==> config.mk <==
export PLATFORM = asap7
export DESIGN_NAME = ft_tx_framer_flat
export DESIGN_NICKNAME = d
export VERILOG_FILES = /design/src/rtl/ft_tx_framer_pkg.sv /design/src/rtl/ft_tx_framer_if.sv /design/src/rtl/ft_tx_framer.sv /design/src/flat_wrapper.sv
export SDC_FILE = /design/constraint.sdc
export NUM_CORES = 1
export LEC_CHECK = 0
export ABC_AREA = 0
export BUFFER_PORTS_ARGS = -buffer_cell BUFx4_ASAP7_75t_R
export CORE_MARGIN = 0.75
export CORE_UTILIZATION = 25
export CORNER = BC
export CTS_CLUSTER_SIZE = 14
export DETAILED_ROUTE_END_ITERATION = 10
export MAX_ROUTING_LAYER = M5
export PLACE_DENSITY = 0.4
export SYNTH_ARGS = -nofsm -noshare
export SYNTH_HDL_FRONTEND = slang
export SYNTH_SLANG_ARGS = --single-unit
export TNS_END_PERCENT = 5
==> constraint.sdc <==
# times in ps, capacitances in fF
create_clock -name clk_i -period 280 [get_ports clk_i]
set_input_delay 0 -clock clk_i [delete_from_list [all_inputs] [get_ports clk_i]]
set_output_delay 0 -clock clk_i [all_outputs]
set_load 1 [all_outputs]
==> src/rtl/ft_tx_framer_pkg.sv <==
// Shared types and constants for the FT2232H transmit framer.
package ft_tx_framer_pkg;

    localparam int FT_BYTE_W = 8;

    localparam logic [FT_BYTE_W-1:0] DEF_START_BYTE = 8'hA5;
    localparam logic [FT_BYTE_W-1:0] DEF_STOP_BYTE  = 8'h5A;

    typedef enum logic [2:0] {
        ST_IDLE,
        ST_START,
        ST_SEQ,
        ST_DATA,
        ST_STOP
    } state_e;

endpackage

==> src/rtl/ft_tx_framer_if.sv <==
// Sample stream plus FT2232H FIFO pins; signal suffixes are from the framer's point of view.
interface ft_tx_framer_if
    import ft_tx_framer_pkg::*;
#(
    parameter int DATA_WIDTH = 12
);

    logic [DATA_WIDTH-1:0] s_data_i;
    logic                  s_valid_i;
    logic                  s_ready_o;
    logic [FT_BYTE_W-1:0]  ft_data_o;
    logic                  ft_wr_n_o;
    logic                  ft_txe_n_i;
    logic                  ft_suspend_n_i;
    logic                  ft_siwua_n_o;

    // master: the framer itself; slave: the sample source and the FT2232H side.
    modport master (
        input  s_data_i, s_valid_i, ft_txe_n_i, ft_suspend_n_i,
        output s_ready_o, ft_data_o, ft_wr_n_o, ft_siwua_n_o
    );

    modport slave (
        output s_data_i, s_valid_i, ft_txe_n_i, ft_suspend_n_i,
        input  s_ready_o, ft_data_o, ft_wr_n_o, ft_siwua_n_o
    );

endinterface

==> src/rtl/ft_tx_framer.sv <==
// Frames signed samples as START, seq, sign-extended sample bytes (MSB first), STOP
// and writes them to an FT2232H synchronous FIFO one byte per transfer.
module ft_tx_framer
    import ft_tx_framer_pkg::*;
#(
    parameter int                   DATA_WIDTH     = 12,
    parameter int                   FRAME_SAMPLES  = 1024,
    parameter logic [FT_BYTE_W-1:0] START_BYTE     = DEF_START_BYTE,
    parameter logic [FT_BYTE_W-1:0] STOP_BYTE      = DEF_STOP_BYTE,
    parameter bit                   SEND_IMMEDIATE = 1'b1
) (
    input  logic   clk_i,
    input  logic   rst_n,
    input  logic   enable_i,
    output logic   busy_o,
    output state_e dbg_state_o,
    ft_tx_framer_if.master bus
);

    localparam int NBYTES = (DATA_WIDTH + 7) / 8;
    localparam int SW     = NBYTES * FT_BYTE_W;
    localparam int SCW    = $clog2(FRAME_SAMPLES + 1);
    localparam int BCW    = $clog2(NBYTES + 1);

    state_e               state_q, state_d;
    logic [FT_BYTE_W-1:0] data_q, data_d;
    logic                 pend_q, pend_d;
    logic                 wr_n_q, wr_n_d;
    logic                 last_q, last_d;
    logic                 siwua_n_q, siwua_n_d;
    logic [FT_BYTE_W-1:0] seq_q, seq_d;
    logic [SCW-1:0]       samp_q, samp_d;
    logic [BCW-1:0]       bcnt_q, bcnt_d;
    logic [SW-1:0]        shreg_q, shreg_d;

    logic          xfer;
    logic          slot;
    logic          s_ready;
    logic          accept;
    logic [SW-1:0] ext;

    // Samples use valid/ready: one is taken on every edge where s_valid_i and s_ready_o are high.
    // pend_q marks a byte in data_q not yet transferred; suspend only masks wr_n.
    assign xfer    = !wr_n_q && !bus.ft_txe_n_i;
    assign slot    = bus.ft_suspend_n_i && (!pend_q || xfer);
    assign s_ready = (state_q == ST_DATA) && (samp_q != SCW'(FRAME_SAMPLES))
                     && ((bcnt_q == '0) || ((bcnt_q == BCW'(1)) && slot));
    assign accept  = s_ready && bus.s_valid_i;
    assign ext     = SW'(signed'(bus.s_data_i));

    always_comb begin
        state_d   = state_q;
        data_d    = data_q;
        pend_d    = pend_q;
        last_d    = last_q;
        seq_d     = seq_q;
        samp_d    = samp_q;
        bcnt_d    = bcnt_q;
        shreg_d   = shreg_q;
        if (xfer) begin
            pend_d = 1'b0;
            last_d = 1'b0;
        end
        case (state_q)
            ST_IDLE: begin
                if (enable_i) state_d = ST_START;
            end
            ST_START: begin
                if (slot) begin
                    data_d  = START_BYTE;
                    pend_d  = 1'b1;
                    state_d = ST_SEQ;
                end
            end
            ST_SEQ: begin
                if (slot) begin
                    data_d  = seq_q;
                    pend_d  = 1'b1;
                    state_d = ST_DATA;
                end
            end
            ST_DATA: begin
                if (slot && (bcnt_q != '0)) begin
                    data_d  = shreg_q[SW-1 -: FT_BYTE_W];
                    pend_d  = 1'b1;
                    shreg_d = shreg_q << FT_BYTE_W;
                    bcnt_d  = bcnt_q - BCW'(1);
                    if ((bcnt_q == BCW'(1)) && (samp_q == SCW'(FRAME_SAMPLES))) begin
                        state_d = ST_STOP;
                    end
                end
            end
            ST_STOP: begin
                if (slot) begin
                    data_d  = STOP_BYTE;
                    pend_d  = 1'b1;
                    last_d  = 1'b1;
                    seq_d   = seq_q + 8'd1;
                    samp_d  = '0;
                    state_d = ST_IDLE;
                end
            end
            default: state_d = ST_IDLE;
        endcase
        // A sample taken alongside its predecessor's last byte reloads the shifter.
        if (accept) begin
            shreg_d = ext;
            bcnt_d  = BCW'(NBYTES);
            samp_d  = samp_q + SCW'(1);
        end
        wr_n_d    = !(pend_d && bus.ft_suspend_n_i);
        siwua_n_d = !(SEND_IMMEDIATE && xfer && last_q);
    end

    always_ff @(posedge clk_i) begin
        if (!rst_n) begin
            state_q   <= ST_IDLE;
            data_q    <= '0;
            pend_q    <= 1'b0;
            wr_n_q    <= 1'b1;
            last_q    <= 1'b0;
            siwua_n_q <= 1'b1;
            seq_q     <= '0;
            samp_q    <= '0;
            bcnt_q    <= '0;
            shreg_q   <= '0;
        end else begin
            state_q   <= state_d;
            data_q    <= data_d;
            pend_q    <= pend_d;
            wr_n_q    <= wr_n_d;
            last_q    <= last_d;
            siwua_n_q <= siwua_n_d;
            seq_q     <= seq_d;
            samp_q    <= samp_d;
            bcnt_q    <= bcnt_d;
            shreg_q   <= shreg_d;
        end
    end

    assign bus.s_ready_o    = s_ready;
    assign bus.ft_data_o    = data_q;
    assign bus.ft_wr_n_o    = wr_n_q;
    assign bus.ft_siwua_n_o = siwua_n_q;
    assign busy_o           = (state_q != ST_IDLE);
    assign dbg_state_o      = state_q;

endmodule

==> src/flat_wrapper.sv <==
// flat-port wrapper written by rule: the top's interface ports become plain ports
module ft_tx_framer_flat import ft_tx_framer_pkg::*;
#(
    parameter int                   DATA_WIDTH     = 12,
    parameter int                   FRAME_SAMPLES  = 1024,
    parameter logic [FT_BYTE_W-1:0] START_BYTE     = DEF_START_BYTE,
    parameter logic [FT_BYTE_W-1:0] STOP_BYTE      = DEF_STOP_BYTE,
    parameter bit                   SEND_IMMEDIATE = 1'b1
)
  (clk_i, rst_n, enable_i, busy_o, dbg_state_o, bus_s_data_i, bus_s_valid_i, bus_ft_txe_n_i, bus_ft_suspend_n_i, bus_s_ready_o, bus_ft_data_o, bus_ft_wr_n_o, bus_ft_siwua_n_o);
  ft_tx_framer_if #(.DATA_WIDTH(DATA_WIDTH)) bus_i ();
  input  logic clk_i;
  input  logic rst_n;
  input  logic enable_i;
  output logic busy_o;
  output state_e dbg_state_o;
  input wire logic [$bits(bus_i.s_data_i)-1:0] bus_s_data_i;
  input wire logic [$bits(bus_i.s_valid_i)-1:0] bus_s_valid_i;
  input wire logic [$bits(bus_i.ft_txe_n_i)-1:0] bus_ft_txe_n_i;
  input wire logic [$bits(bus_i.ft_suspend_n_i)-1:0] bus_ft_suspend_n_i;
  output wire logic [$bits(bus_i.s_ready_o)-1:0] bus_s_ready_o;
  output wire logic [$bits(bus_i.ft_data_o)-1:0] bus_ft_data_o;
  output wire logic [$bits(bus_i.ft_wr_n_o)-1:0] bus_ft_wr_n_o;
  output wire logic [$bits(bus_i.ft_siwua_n_o)-1:0] bus_ft_siwua_n_o;
  assign bus_i.s_data_i = bus_s_data_i;
  assign bus_i.s_valid_i = bus_s_valid_i;
  assign bus_i.ft_txe_n_i = bus_ft_txe_n_i;
  assign bus_i.ft_suspend_n_i = bus_ft_suspend_n_i;
  assign bus_s_ready_o = bus_i.s_ready_o;
  assign bus_ft_data_o = bus_i.ft_data_o;
  assign bus_ft_wr_n_o = bus_i.ft_wr_n_o;
  assign bus_ft_siwua_n_o = bus_i.ft_siwua_n_o;
  ft_tx_framer #(.DATA_WIDTH(DATA_WIDTH), .FRAME_SAMPLES(FRAME_SAMPLES), .START_BYTE(START_BYTE), .STOP_BYTE(STOP_BYTE), .SEND_IMMEDIATE(SEND_IMMEDIATE)) u_core (.clk_i(clk_i), .rst_n(rst_n), .enable_i(enable_i), .busy_o(busy_o), .dbg_state_o(dbg_state_o), .bus(bus_i));
endmodule
==> results of run 1 <==
## how the worst max path moves through the flow
stage | from | end | slack, ps | depth (start not counted)
2_1_floorplan | u_core.samp_q[1] | u_core.samp_q[9] | 79 | 6
3_3_place_gp | u_core.samp_q[1] | u_core.shreg_q[13] | 47 | 6
3_5_place_dp | u_core.samp_q[1] | u_core.shreg_q[15] | 49 | 6
4_1_cts | u_core.samp_q[1] | u_core.shreg_q[13] | 52 | 6
5_1_grt | u_core.samp_q[1] | u_core.shreg_q[13] | 41 | 6
6_report | u_core.samp_q[1] | u_core.shreg_q[7] | 49 | 7
## cells in the final DEF (no fill, tap or decap), types with 2 or more instances in the layout
cell type	n
BUFx2	38
OR5x1	7
BUFx4	37
OR4x1	10
NAND2x1	23
AO21x1	13
NOR3x1	2
XOR2x2	3
AOI21x1	4
AO32x1	6
AND5x1	10
BUFx24	2
DFFHQNx1	52
AND4x1	4
OA211x2	18
OR2x2	10
OR3x2	2
AND3x1	25
AND2x2	20
INVx1	40
OR3x1	13
NOR2x1	14
OA21x2	19
OAI21x1	11
AO221x1	7
BUFx3	3
## cells by family (layout without fill, tap and decap cells)
logic type	after synthesis	after routing	synth area share, %
flops	52	52	35.31
xor+xnor	4	4	1.528
simple gates	143	143	31.85
compound gates	82	82	21.70
buf+inv	67	124	9.610
## registers in the layout (all words and copies together) (netlist names)
register,count
u_core.bus.ft_siwua_n_o,1
u_core.bus.ft_data_o,8
u_core.dbg_state_o,3
u_core.bcnt_q,2
u_core.pend_q,1
u_core.last_q,1
u_core.shreg_q,16
u_core.bus.ft_wr_n_o,1
u_core.samp_q,11
u_core.seq_q,8
## report_power, final
group / total, W / switching (W) / internal (W)
Clock: 0.000248 / 0.000107 / 0.000141
Sequential: 0.000354 / 0.0000283 / 0.000325
Combinational: 0.000278 / 0.000135 / 0.000143
Total: 0.000880 / 0.000271 / 0.000609
## layout make-up
class	count	area share [%]
clock buffers	7	2.689
clock inverters	1	0.1981
inverters	42	3.821
multi-input cells	229	45.91
flip-flops and latches	52	29.44
well taps	96	5.434
repair buffers	74	12.51
## cell usage after synthesis, types with 2 or more instances
cell type | n | share of area (%)
DFFHQNx1 | 52 | 35
INVx1 | 40 | 4.1
AND3x1 | 25 | 5.1
NAND2x1 | 23 | 4.7
AND2x2 | 20 | 4.1
OA21x2 | 19 | 4.5
OA211x2 | 18 | 4.9
BUFx2 | 16 | 2.7
NOR2x1 | 14 | 2.9
AO21x1 | 13 | 2.6
OR3x1 | 13 | 2.6
OAI21x1 | 11 | 3.0
AND5x1 | 10 | 2.7
OR2x2 | 10 | 2.0
OR4x1 | 10 | 2.4
AO221x1 | 7 | 2.4
OR5x1 | 7 | 1.9
AO32x1 | 6 | 1.6
BUFx3 | 5 | 1.0
AND4x1 | 4 | 0.95
AOI21x1 | 4 | 1.1
BUFx6f | 3 | 1.0
XOR2x2 | 3 | 1.1
NOR3x1 | 2 | 0.75
OR3x2 | 2 | 0.48
## metal layers
layer	vias up	GRT usage (%)
M1	1343	-
M2	1802	13.47
M3	94	11.47
M4	17	1.690
M5	0	1.293
M6	0	-
M7	-	-
## worst max-delay path, delay by kind of cell, from the launching register on
| family | cells | cell delay, ps |
|---|---|---|
| AND/OR/NAND/NOR | 4 | 112 |
| buffers and inverters | 2 | 43 |
| flip-flops | 1 | 55 |
| AO/OA/AOI/OAI | 1 | 16 |
## metrics by stage
step	hold WS [ps]	utilization [%]	setup slack [ps]	cells
final	2.591	30.41	48.69	501
after global routing	1.606	30.41	41.19	501
after floorplan	-4.898	-	78.57	348
after detailed placement	16.65	27.90	48.51	455
after CTS	1.664	30.41	51.51	501
after global placement	16.51	27.90	46.98	455
## what timing repair did
item	in CTS	in global routing
endpoints found under the hold margin	33	0
hold buffers	38	0
setup buffers	0	0
==> summary.txt, run 1 <==
Drt
  • Wl on M2: 438 um
  • DR top layer: M5
  • WL/cell: 1.910 um
  • WL M4: 46 um
  • Via count: 3256
  • WL final: 957 um
  • Drt drc: 0
  • DR WL M3: 456 um
  • Post-route ant nets: 0
  • Via density: 6.499
  • Iter 0 DRT Violations: 58
  • Router iterations before antenna repair: 4

Global route
  • Number of global-route vias before repair: 3122
  • GR Overflow Total: 0
  • Largest net degree at the start of global routing: 55
  • First-pass GRT wire length: 1.562 mm
  • Total track usage: 7.491%

Timing
  • Hold Violations, Final: 0
  • Final worst-path cycle share: 82.61%
  • Setup_tns: 0 ps
  • Final setup viols: 0
  • Post-route minimum period: 231.3 ps
  • Final Skew: 3.216 ps
  • RSZ-0062 raised after global routing: false
  • Slew headroom: 66.48%
  • Max Freq: 4323 MHz
  • Final-report max-slew violation count: 0
  • Slew of the pin with the lowest slew margin: 107.3 ps

Placed design
  • Detailed placer's ending HPWL: 661.6 um
  • Routability cong.: 0.5488
  • Cell Area, Placed: 47.25 sq um
  • PortBufs: 32

Floorplan
  • Io pins: 33
  • Row cnt: 48
  • Die width: 14.61 um
  • Starting Density: 25.35%
  • Core area: 169.4 sq um
  • DIE HEIGHT: 14.61 um
  • Die footprint: 213.3 sq um

Setup path
  • Slowest-stage cell, CP: DFFHQNx1
  • Crit path required time: 327 ps
  • Setup crit start kind: register
  • Worst setup EP type: register
  • R2R Setup Slk: 49 ps
  • Cell Chain, Critical Path: AND4x1, AND5x2, NOR2x1, BUFx3, AND3x1, OA21x2, BUFx2
  • R2R Path Start: u_core.samp_q[1]
  • Worst Setup Path Type: reg2reg
  • Crit path max fanout: 12
  • R2R cell count: 7
  • Crit path DAT: 279 ps
  • CP max stage delay: 55 ps
  • Worst r2r dst: u_core.shreg_q[7]

Cells and area
  • # fillers: 817
  • Inserted Diodes: 0
  • Register area: 15.16 sq um
  • Layout area overhead: 19.97%
  • # nets final: 422
  • Post-route cell area: 51.51 sq um
  • Multi-input logic area: 23.65 sq um
  • Share of layout cells above drive strength 1: 40.00%

Clock network
  • Root Driver: BUFx4
  • Post-CTS resize count: 0
  • H-tree Lvls: 2
  • CTS tree: built
  • Clock Latency Late Sink: 47 ps
  • Clk sinks: 52
  • Clk pin slew, worst setup/hold paths: 23 ps
  • Largest buffer count on any clock path: 2
  • CTS buffer count: 5

Synth
  • Gate Count Post-Synth: 348
  • Syn_nets: 366
  • Distinct cells, synth: 36
  • Post-synth top flop: DFFHQNx1
  • Avg Inst Size Synth: 0.1234 sq um
  • Cell Area, Synth: 42.94 sq um
  • Warnings, synthesis: 1
  • Post-synthesis sequential area ratio: 35.31%
  • Seq cells post-synth: 52
  • Synth async-reset ratio: 0%

Worst hold path
  • Hold EP: u_core.bus.ft_wr_n_o
  • Hold Path Origin: bus_ft_suspend_n_i
  • Cells on Worst Hold Path: 5
  • Hold crit path type: in2reg

Power and ir drop
  • Worst vdd rail ir drop: 3.128 mV
  • Total Power: 0.0008801 W
  • PD cells: 17080 nW/um^2
  • Static leakage: 33.42 nW

Status
  • Run status: finished, final reports clean

Run
  • Max Cap Violations: 0
No activity file was read; power rests on OpenSTA's default activity.
==> inputs of run 2 (changes only) <==
==> constraint.sdc (replaced) <==
# times in ps, capacitances in fF
create_clock -name clk_i -period 230 [get_ports clk_i]
set_input_delay 0 -clock clk_i [delete_from_list [all_inputs] [get_ports clk_i]]
set_output_delay 0 -clock clk_i [all_outputs]
set_load 1 [all_outputs]
==> run 2 against run 1 <==
  * Clock power grew 21%
  * Register-to-register slack got worse by 31 ps
  * Highest routed layer unchanged
  * Flip-flop and latch count is the same
==> summary.txt, run 2 (synthesis gave the netlist of run 1 again) <==
Status
  • Run status: finished, final reports clean (unchanged)

Cells and area
  • Register with the most flip-flops: u_core.shreg_q (unchanged)
  • # nets final: 437 (was 422)
  • Max reg flops: 16 (unchanged)
  • Most frequent cells in the layout: DFFHQNx1 (52), BUFx2 (41), INVx1 (40), BUFx4 (37), AND3x1 (25) (was DFFHQNx1 (52), INVx1 (40), BUFx2 (38), BUFx4 (37), AND3x1 (25))
  • Fin cells: 516 (was 501)
  • Inserted Diodes: 0 (unchanged)
  • Registers with the most flip-flops: u_core.shreg_q: 16 flops, u_core.samp_q: 11 flops (unchanged)
  • Most common cell after layout, fill and taps aside: DFFHQNx1 (unchanged)
  • Layout area overhead: 23.06% (was 19.97%)
  • Share of layout cells above drive strength 1: 42.14% (was 40.00%)

Setup path
  • Worst setup EP type: output pin (was register)
  • Crit path required time: 230 ps (was 327 ps)
  • CP max stage delay: 52 ps (was 55 ps)
  • Worst Setup SP: u_core.bcnt_q[0] (was u_core.samp_q[1])
  • Crit path DAT: 218 ps (was 279 ps)
  • CP delay by family, top: flip-flops (was simple AND/OR/NAND/NOR gates)
  • Setup crit start kind: register (unchanged)
  • Worst Setup Path Type: reg2out (was reg2reg)
  • CP bufs+invs: 2 (unchanged)
  • R2R Path Start: u_core.bus.ft_wr_n_o (was u_core.samp_q[1])
  • Cell Chain, Critical Path: INVx1, OA211x2, OR3x2, NOR2x1, BUFx4 (was AND4x1, AND5x2, NOR2x1, BUFx3, AND3x1, OA21x2, BUFx2)
  • Slowest-stage cell, CP: DFFHQNx1 (unchanged)
  • Crit path max fanout: 12 (unchanged)

Drt
  • Router iterations before antenna repair: 2 (was 4)
  • WL final: 954 um (was 957 um)
  • Iter 0 DRT Violations: 63 (was 58)
  • Post-route ant nets: 0 (unchanged)
  • WL/cell: 1.849 um (was 1.910 um)
  • Via density: 6.390 (was 6.499)
  • Drt drc: 0 (unchanged)
  • Via count: 3297 (was 3256)

Timing
  • Post-route minimum period: 218.5 ps
  • Final setup viols: 0 (unchanged)
  • Max Freq: 4577 MHz
  • Setup_tns: 0 ps (unchanged)
  • RSZ-0062 raised after global routing: false (unchanged)
  • Final worst-path cycle share: 94.99%
  • Final setup margin: 11.52 ps (was 48.69 ps)
  • Slew of the pin with the lowest slew margin: 77.00 ps (was 107.3 ps)
  • Hold Violations, Final: 0 (unchanged)
  • Slew headroom: 75.94% (was 66.48%)
  • Hold_ws: 1.947 ps (was 2.591 ps)
  • Final-report max-slew violation count: 0 (unchanged)
  • Final Skew: 3.984 ps (was 3.216 ps)

Clock network
  • CTS tree: built (unchanged)
  • Largest buffer count on any clock path: 2 (unchanged)
  • Clock Latency Late Sink: 47 ps (about the same)
  • Clk sinks: 52 (unchanged)
  • H-tree Lvls: 2 (unchanged)
  • Root Driver: BUFx4 (unchanged)
  • CTS buffer count: 5 (unchanged)
  • Clk pin slew, worst setup/hold paths: 25 ps (was 23 ps)
  • Hold buffers post-CTS: 41 (was 38)
  • Setup Buffers After CTS: 0 (unchanged)
  • Post-CTS resize count: 0 (unchanged)

Power and ir drop
  • Switching share of power: 30.53% (was 30.76%)
  • Worst vdd rail ir drop: 4.335 mV (was 3.128 mV)
  • Net Switching: 0.0003299 W (was 0.0002707 W)
  • Clock power share: 27.8% (was 28.2%)
  • PD cells: 20450 nW/um^2 (was 17080 nW/um^2)
  • Int Pwr: 0.0007506 W (was 0.0006094 W)
  • Static leakage: 35.25 nW (was 33.42 nW)
  • Sequential share of power: 39.6% (was 40.2%)
  • Combinational share of power: 32.6% (was 31.6%)

Global route
  • First-pass GRT wire length: 1.532 mm (was 1.562 mm)
  • Number of global-route vias before repair: 3158 (was 3122)
  • Total track usage: 7.507% (was 7.491%)
  • GR Overflow Total: 0 (unchanged)
  • Largest net degree at the start of global routing: 31 (was 55)

Placed design
  • PortBufs: 32 (unchanged)
  • Detailed placer's ending HPWL: 678.6 um (was 661.6 um)
  • Dpl ws: 19.76 ps (was 48.51 ps)
  • Routability cong.: 0.5639 (was 0.5488)
  • Cells after DPL: 467 (was 455)

Floorplan
  • DIE HEIGHT: 14.61 um (unchanged)
  • Io pins: 33 (unchanged)
  • Starting Density: 25.35% (unchanged)
  • Row cnt: 48 (unchanged)
  • Core area: 169.4 sq um (unchanged)
  • Die width: 14.61 um (unchanged)
  • Die footprint: 213.3 sq um (unchanged)

Worst hold path
  • Hold crit path type: in2reg (unchanged)
  • Hold Path Origin: bus_s_data_i[11] (was bus_ft_suspend_n_i)

Run
  • Max Cap Violations: 0 (unchanged)
[run 2: cell count changes in the layout (fill, tap and decap cells not counted)]
cell / previous run / this run
BUFx6f: 1 / 2
BUFx2: 38 / 41
BUFx3: 3 / 14
[run 2: power groups by stage]
stage	registers (W)	clock network, W	logic, W
finish	0.000428	0.000300	0.000353
CTS	0.000428	0.000305	0.000357
global placement	0.000442	0	0.000341
detailed placement	0.000443	0	0.000341
global route	0.000430	0.000314	0.000373
floorplan	0.000428	0	0.000275
[run 2: area by class of cell]
type                    instances  area, sq um
fillers                       814        116.5
repair buffers                 89        7.771
clock inverters                 1       0.1021
multi-input cells             229        23.65
inverters                      42        1.968
clock buffers                   7        1.385
well taps                      96        2.799
flip-flops and latches         52        15.16
[run 2: worst min-delay path, cell delays in order]
cell and delay (ps):
BUFx2 10, BUFx4 17, AND4x1 18, AO21x1 16
[run 2: final timing paths]
kind / end / slack [ps] / depth (start not counted)
setup reg to reg: u_core.shreg_q[1] / 18 / 6
hold reg to reg: u_core.last_q / 46 / 2
hold / removal: u_core.shreg_q[14] / 2 / 4
setup / recovery: bus_s_ready_o / 12 / 5
[run 2: metal layers]
layer	up-vias	routed length (um)	GRT usage, %
M5	0	19	1.724
M4	15	37	1.258
M3	95	456	11.15
M2	1815	441	13.93
M1	1372	-	-
M7	-	0	-
M6	0	0	-
[run 2: metrics by stage]
| step | area, sq um | total power, W | util (%) |
|---|---|---|---|
| 2_1_floorplan | 42.94 | 0.0007033 | - |
| 3_3_place_gp | 48.36 | 0.0007837 | 28.56 |
| 3_5_place_dp | 48.36 | 0.0007834 | 28.56 |
| 4_1_cts | 52.84 | 0.001089 | 31.20 |
| 5_1_grt | 52.84 | 0.001117 | 31.20 |
| 6_report | 52.84 | 0.001080 | 31.20 |
==> inputs of run 3 (changes only) <==
--- a/config.mk
+++ b/config.mk
@@ -14,6 +14,7 @@
 export DETAILED_ROUTE_END_ITERATION = 10
 export MAX_ROUTING_LAYER = M5
 export PLACE_DENSITY = 0.4
+export REMOVE_ABC_BUFFERS = 1
 export SYNTH_ARGS = -nofsm -noshare
 export SYNTH_HDL_FRONTEND = slang
 export SYNTH_SLANG_ARGS = --single-unit
==> run 3 against run 2 <==
  * Core utilization shrank 0.39 points
  * Critical path type unchanged
  * Largest power group unchanged
  * Largest cell class unchanged
  * Critical path depth unchanged
  * Clock skew decreased by 0.84 ps
  * Power fell by 7.5%
  * Die area is the same
==> summary.txt, run 3 (synthesis gave the netlist of run 1 again) <==
Drt
  • WL M4: 41 um (was 37 um)
  • DR WL M3: 452 um (was 456 um)
  • WL final: 926 um (was 954 um)
  • Router iterations before antenna repair: 2 (unchanged)
  • Wl on M2: 411 um (was 441 um)
  • Drt drc: 0 (unchanged)
  • WL/cell: 1.809 um (was 1.849 um)
  • Via count: 3264 (was 3297)
  • Post-route ant nets: 0 (unchanged)
  • Via density: 6.375 (was 6.390)
  • Iter 0 DRT Violations: 73 (was 63)

Clock network
  • H-tree Lvls: 2 (unchanged)
  • Post-CTS resize count: 0 (unchanged)
  • Clk sinks: 52 (unchanged)
  • CTS tree: built (unchanged)
  • Largest buffer count on any clock path: 2 (unchanged)
  • CTS buffer count: 5 (unchanged)
  • Setup Buffers After CTS: 0 (unchanged)
  • Clock Latency Late Sink: 46 ps (was 47 ps)
  • Root Driver: BUFx4 (unchanged)
  • Clk pin slew, worst setup/hold paths: 22 ps (was 25 ps)

Run
  • Max Cap Violations: 0 (unchanged)

Power and ir drop
  • Static leakage: 34.93 nW (was 35.25 nW)
  • Worst vdd rail ir drop: 3.500 mV (was 4.335 mV)
  • PD cells: 19160 nW/um^2 (was 20450 nW/um^2)

Floorplan
  • Core area: 169.4 sq um (unchanged)
  • Die footprint: 213.3 sq um (unchanged)
  • DIE HEIGHT: 14.61 um (unchanged)
  • Starting Density: 25.35% (unchanged)
  • Io pins: 33 (unchanged)
  • Row cnt: 48 (unchanged)
  • Die width: 14.61 um (unchanged)

Timing
  • RSZ-0062 raised after global routing: false (unchanged)
  • Final worst-path cycle share: 92.67% (was 94.99%)
  • Slew headroom: 73.53% (was 75.94%)
  • Final Skew: 3.142 ps (was 3.984 ps)
  • Final setup margin: 16.86 ps (was 11.52 ps)
  • Max Freq: 4692 MHz (was 4577 MHz)
  • Hold Violations, Final: 0 (unchanged)
  • Final-report max-slew violation count: 0 (unchanged)
  • Slew of the pin with the lowest slew margin: 84.71 ps (was 77.00 ps)
  • Final setup viols: 0 (unchanged)
  • Post-route minimum period: 213.1 ps (was 218.5 ps)
  • Hold_ws: 3.002 ps (was 1.947 ps)

Setup path
  • Critical path endpoint: bus_s_ready_o (unchanged)
  • Worst setup EP type: output pin (unchanged)
  • Crit path DAT: 213 ps (was 218 ps)
  • CP bufs+invs: 2 (unchanged)
  • CP max stage delay: 56 ps (was 52 ps)
  • CP delay by family, top: simple AND/OR/NAND/NOR gates (was flip-flops)
  • Worst Setup Path Type: reg2out (unchanged)
  • Slowest-stage cell, CP: DFFHQNx1 (unchanged)
  • Critical path depth in cells: 5 (unchanged)
  • R2R Setup Slk: 22 ps (was 18 ps)
  • Worst r2r dst: u_core.shreg_q[3] (was u_core.shreg_q[1])
  • R2R Path Start: u_core.dbg_state_o[2] (was u_core.bus.ft_wr_n_o)
  • Crit path max fanout: 12 (unchanged)
  • Setup crit start kind: register (unchanged)
  • Crit path required time: 230 ps (about the same)
  • Worst Setup SP: u_core.dbg_state_o[2] (was u_core.bcnt_q[0])
  • R2R cell count: 6 (unchanged)
  • Cell Chain, Critical Path: INVx8, OR4x1, OR3x2, NOR2x1, BUFx4 (was INVx1, OA211x2, OR3x2, NOR2x1, BUFx4)

Global route
  • GR Overflow Total: 0 (unchanged)
  • Total track usage: 7.326% (was 7.507%)
  • Largest net degree at the start of global routing: 35 (was 31)
  • Number of global-route vias before repair: 3169 (was 3158)
  • First-pass GRT wire length: 1.516 mm (was 1.532 mm)

Placed design
  • Cell Area, Placed: 48.95 sq um (was 48.36 sq um)
  • PortBufs: 32 (unchanged)
  • Dpl ws: 20.69 ps (was 19.76 ps)
  • Routability cong.: 0.5520 (was 0.5639)
  • Detailed placer's ending HPWL: 673.5 um (was 678.6 um)

Cells and area
  • Layout area overhead: 21.53% (was 23.06%)
  • Post-route cell area: 52.18 sq um (was 52.84 sq um)
  • # nets final: 433 (was 437)
  • Registers with the most flip-flops: u_core.shreg_q: 16 flops, u_core.samp_q: 11 flops (unchanged)
  • Inserted Diodes: 0 (unchanged)
  • Most frequent cells in the layout: DFFHQNx1 (52), INVx1 (40), BUFx4 (37), BUFx2 (31), AND3x1 (25) (was DFFHQNx1 (52), BUFx2 (41), INVx1 (40), BUFx4 (37), AND3x1 (25))
  • Share of layout cells above drive strength 1: 41.59% (was 42.14%)
  • Register with the most flip-flops: u_core.shreg_q (unchanged)
  • # fillers: 803 (was 814)
  • Most common cell after layout, fill and taps aside: DFFHQNx1 (unchanged)
  • Max reg flops: 16 (unchanged)

Status
  • Run status: finished, final reports clean (unchanged)

Worst hold path
  • Hold crit path type: in2reg (unchanged)
  • Hold Path Origin: bus_ft_suspend_n_i (was bus_s_data_i[11])
run 3: cell count changes in the layout (fill, tap and decap cells not counted):
cell    change
BUFx4f      +1
BUFx6f      +1
BUFx3       +5
BUFx2      -10
INVx6       +1
BUFx12      +1
BUFx24      -2
INVx5       -1
run 3: worst min-delay path by stage:
stage,to,slack [ps],cells past startpoint
after floorplan,u_core.bus.ft_wr_n_o,-5,1
final,u_core.bus.ft_wr_n_o,3,5
after global routing,u_core.bus.ft_wr_n_o,3,5
after global placement,u_core.bus.ft_wr_n_o,16,2
after detailed placement,u_core.bus.ft_wr_n_o,16,2
after CTS,u_core.samp_q[9],0.2,3
run 3: per-layer routing:
| metal | track usage [%] | vias to the layer above | part of all wire (%) |
|---|---|---|---|
| M5 | 1.587 | 0 | 2.2 |
| M7 | - | - | 0 |
| M4 | 1.427 | 27 | 4.4 |
| M3 | 11.37 | 102 | 49 |
| M1 | - | 1364 | - |
| M6 | - | 0 | 0 |
| M2 | 12.91 | 1771 | 44 |
run 3: what timing repair did:
item                                   in CTS  in global routing
hold buffers                               31                  0
endpoints found under the hold margin      32                  0
setup endpoints to repair                   0                  0
run 3: area by class of cell:
| type | instances | area (sq um) | area share (%) |
|---|---|---|---|
| repair buffers | 85 | 7.625 | 14.61 |
| inverters | 42 | 1.968 | 3.772 |
| multi-input cells | 229 | 23.65 | 45.32 |
| flip-flops and latches | 52 | 15.16 | 29.06 |
| clock inverters | 1 | 0.1166 | 0.2235 |
| well taps | 96 | 2.799 | 5.365 |
| clock buffers | 7 | 0.8602 | 1.649 |
run 3: through the flow:
stage	setup TNS [ps]	utilization, %	std cells	total power, W
2_1_floorplan	-35.89	-	323	0.0006687
3_3_place_gp	0	28.90	473	0.0007863
3_5_place_dp	0	28.90	473	0.0007861
4_1_cts	0	30.81	512	0.001010
5_1_grt	0	30.81	512	0.001037
6_report	0	30.81	512	0.0009996
run 3: worst register-to-register path: cells and delay by family (launching register included):
family / cells / stage delay (ps)
buf+inv: 2 / 38
flops: 1 / 56
compound gates: 1 / 17
simple gates: 3 / 91
run 3: power by group:
part	internal, W	switching, W	total (W)
Clock	0.0000966	0.000122	0.000219
Sequential	0.000396	0.0000297	0.000425
Combinational	0.000184	0.000171	0.000355
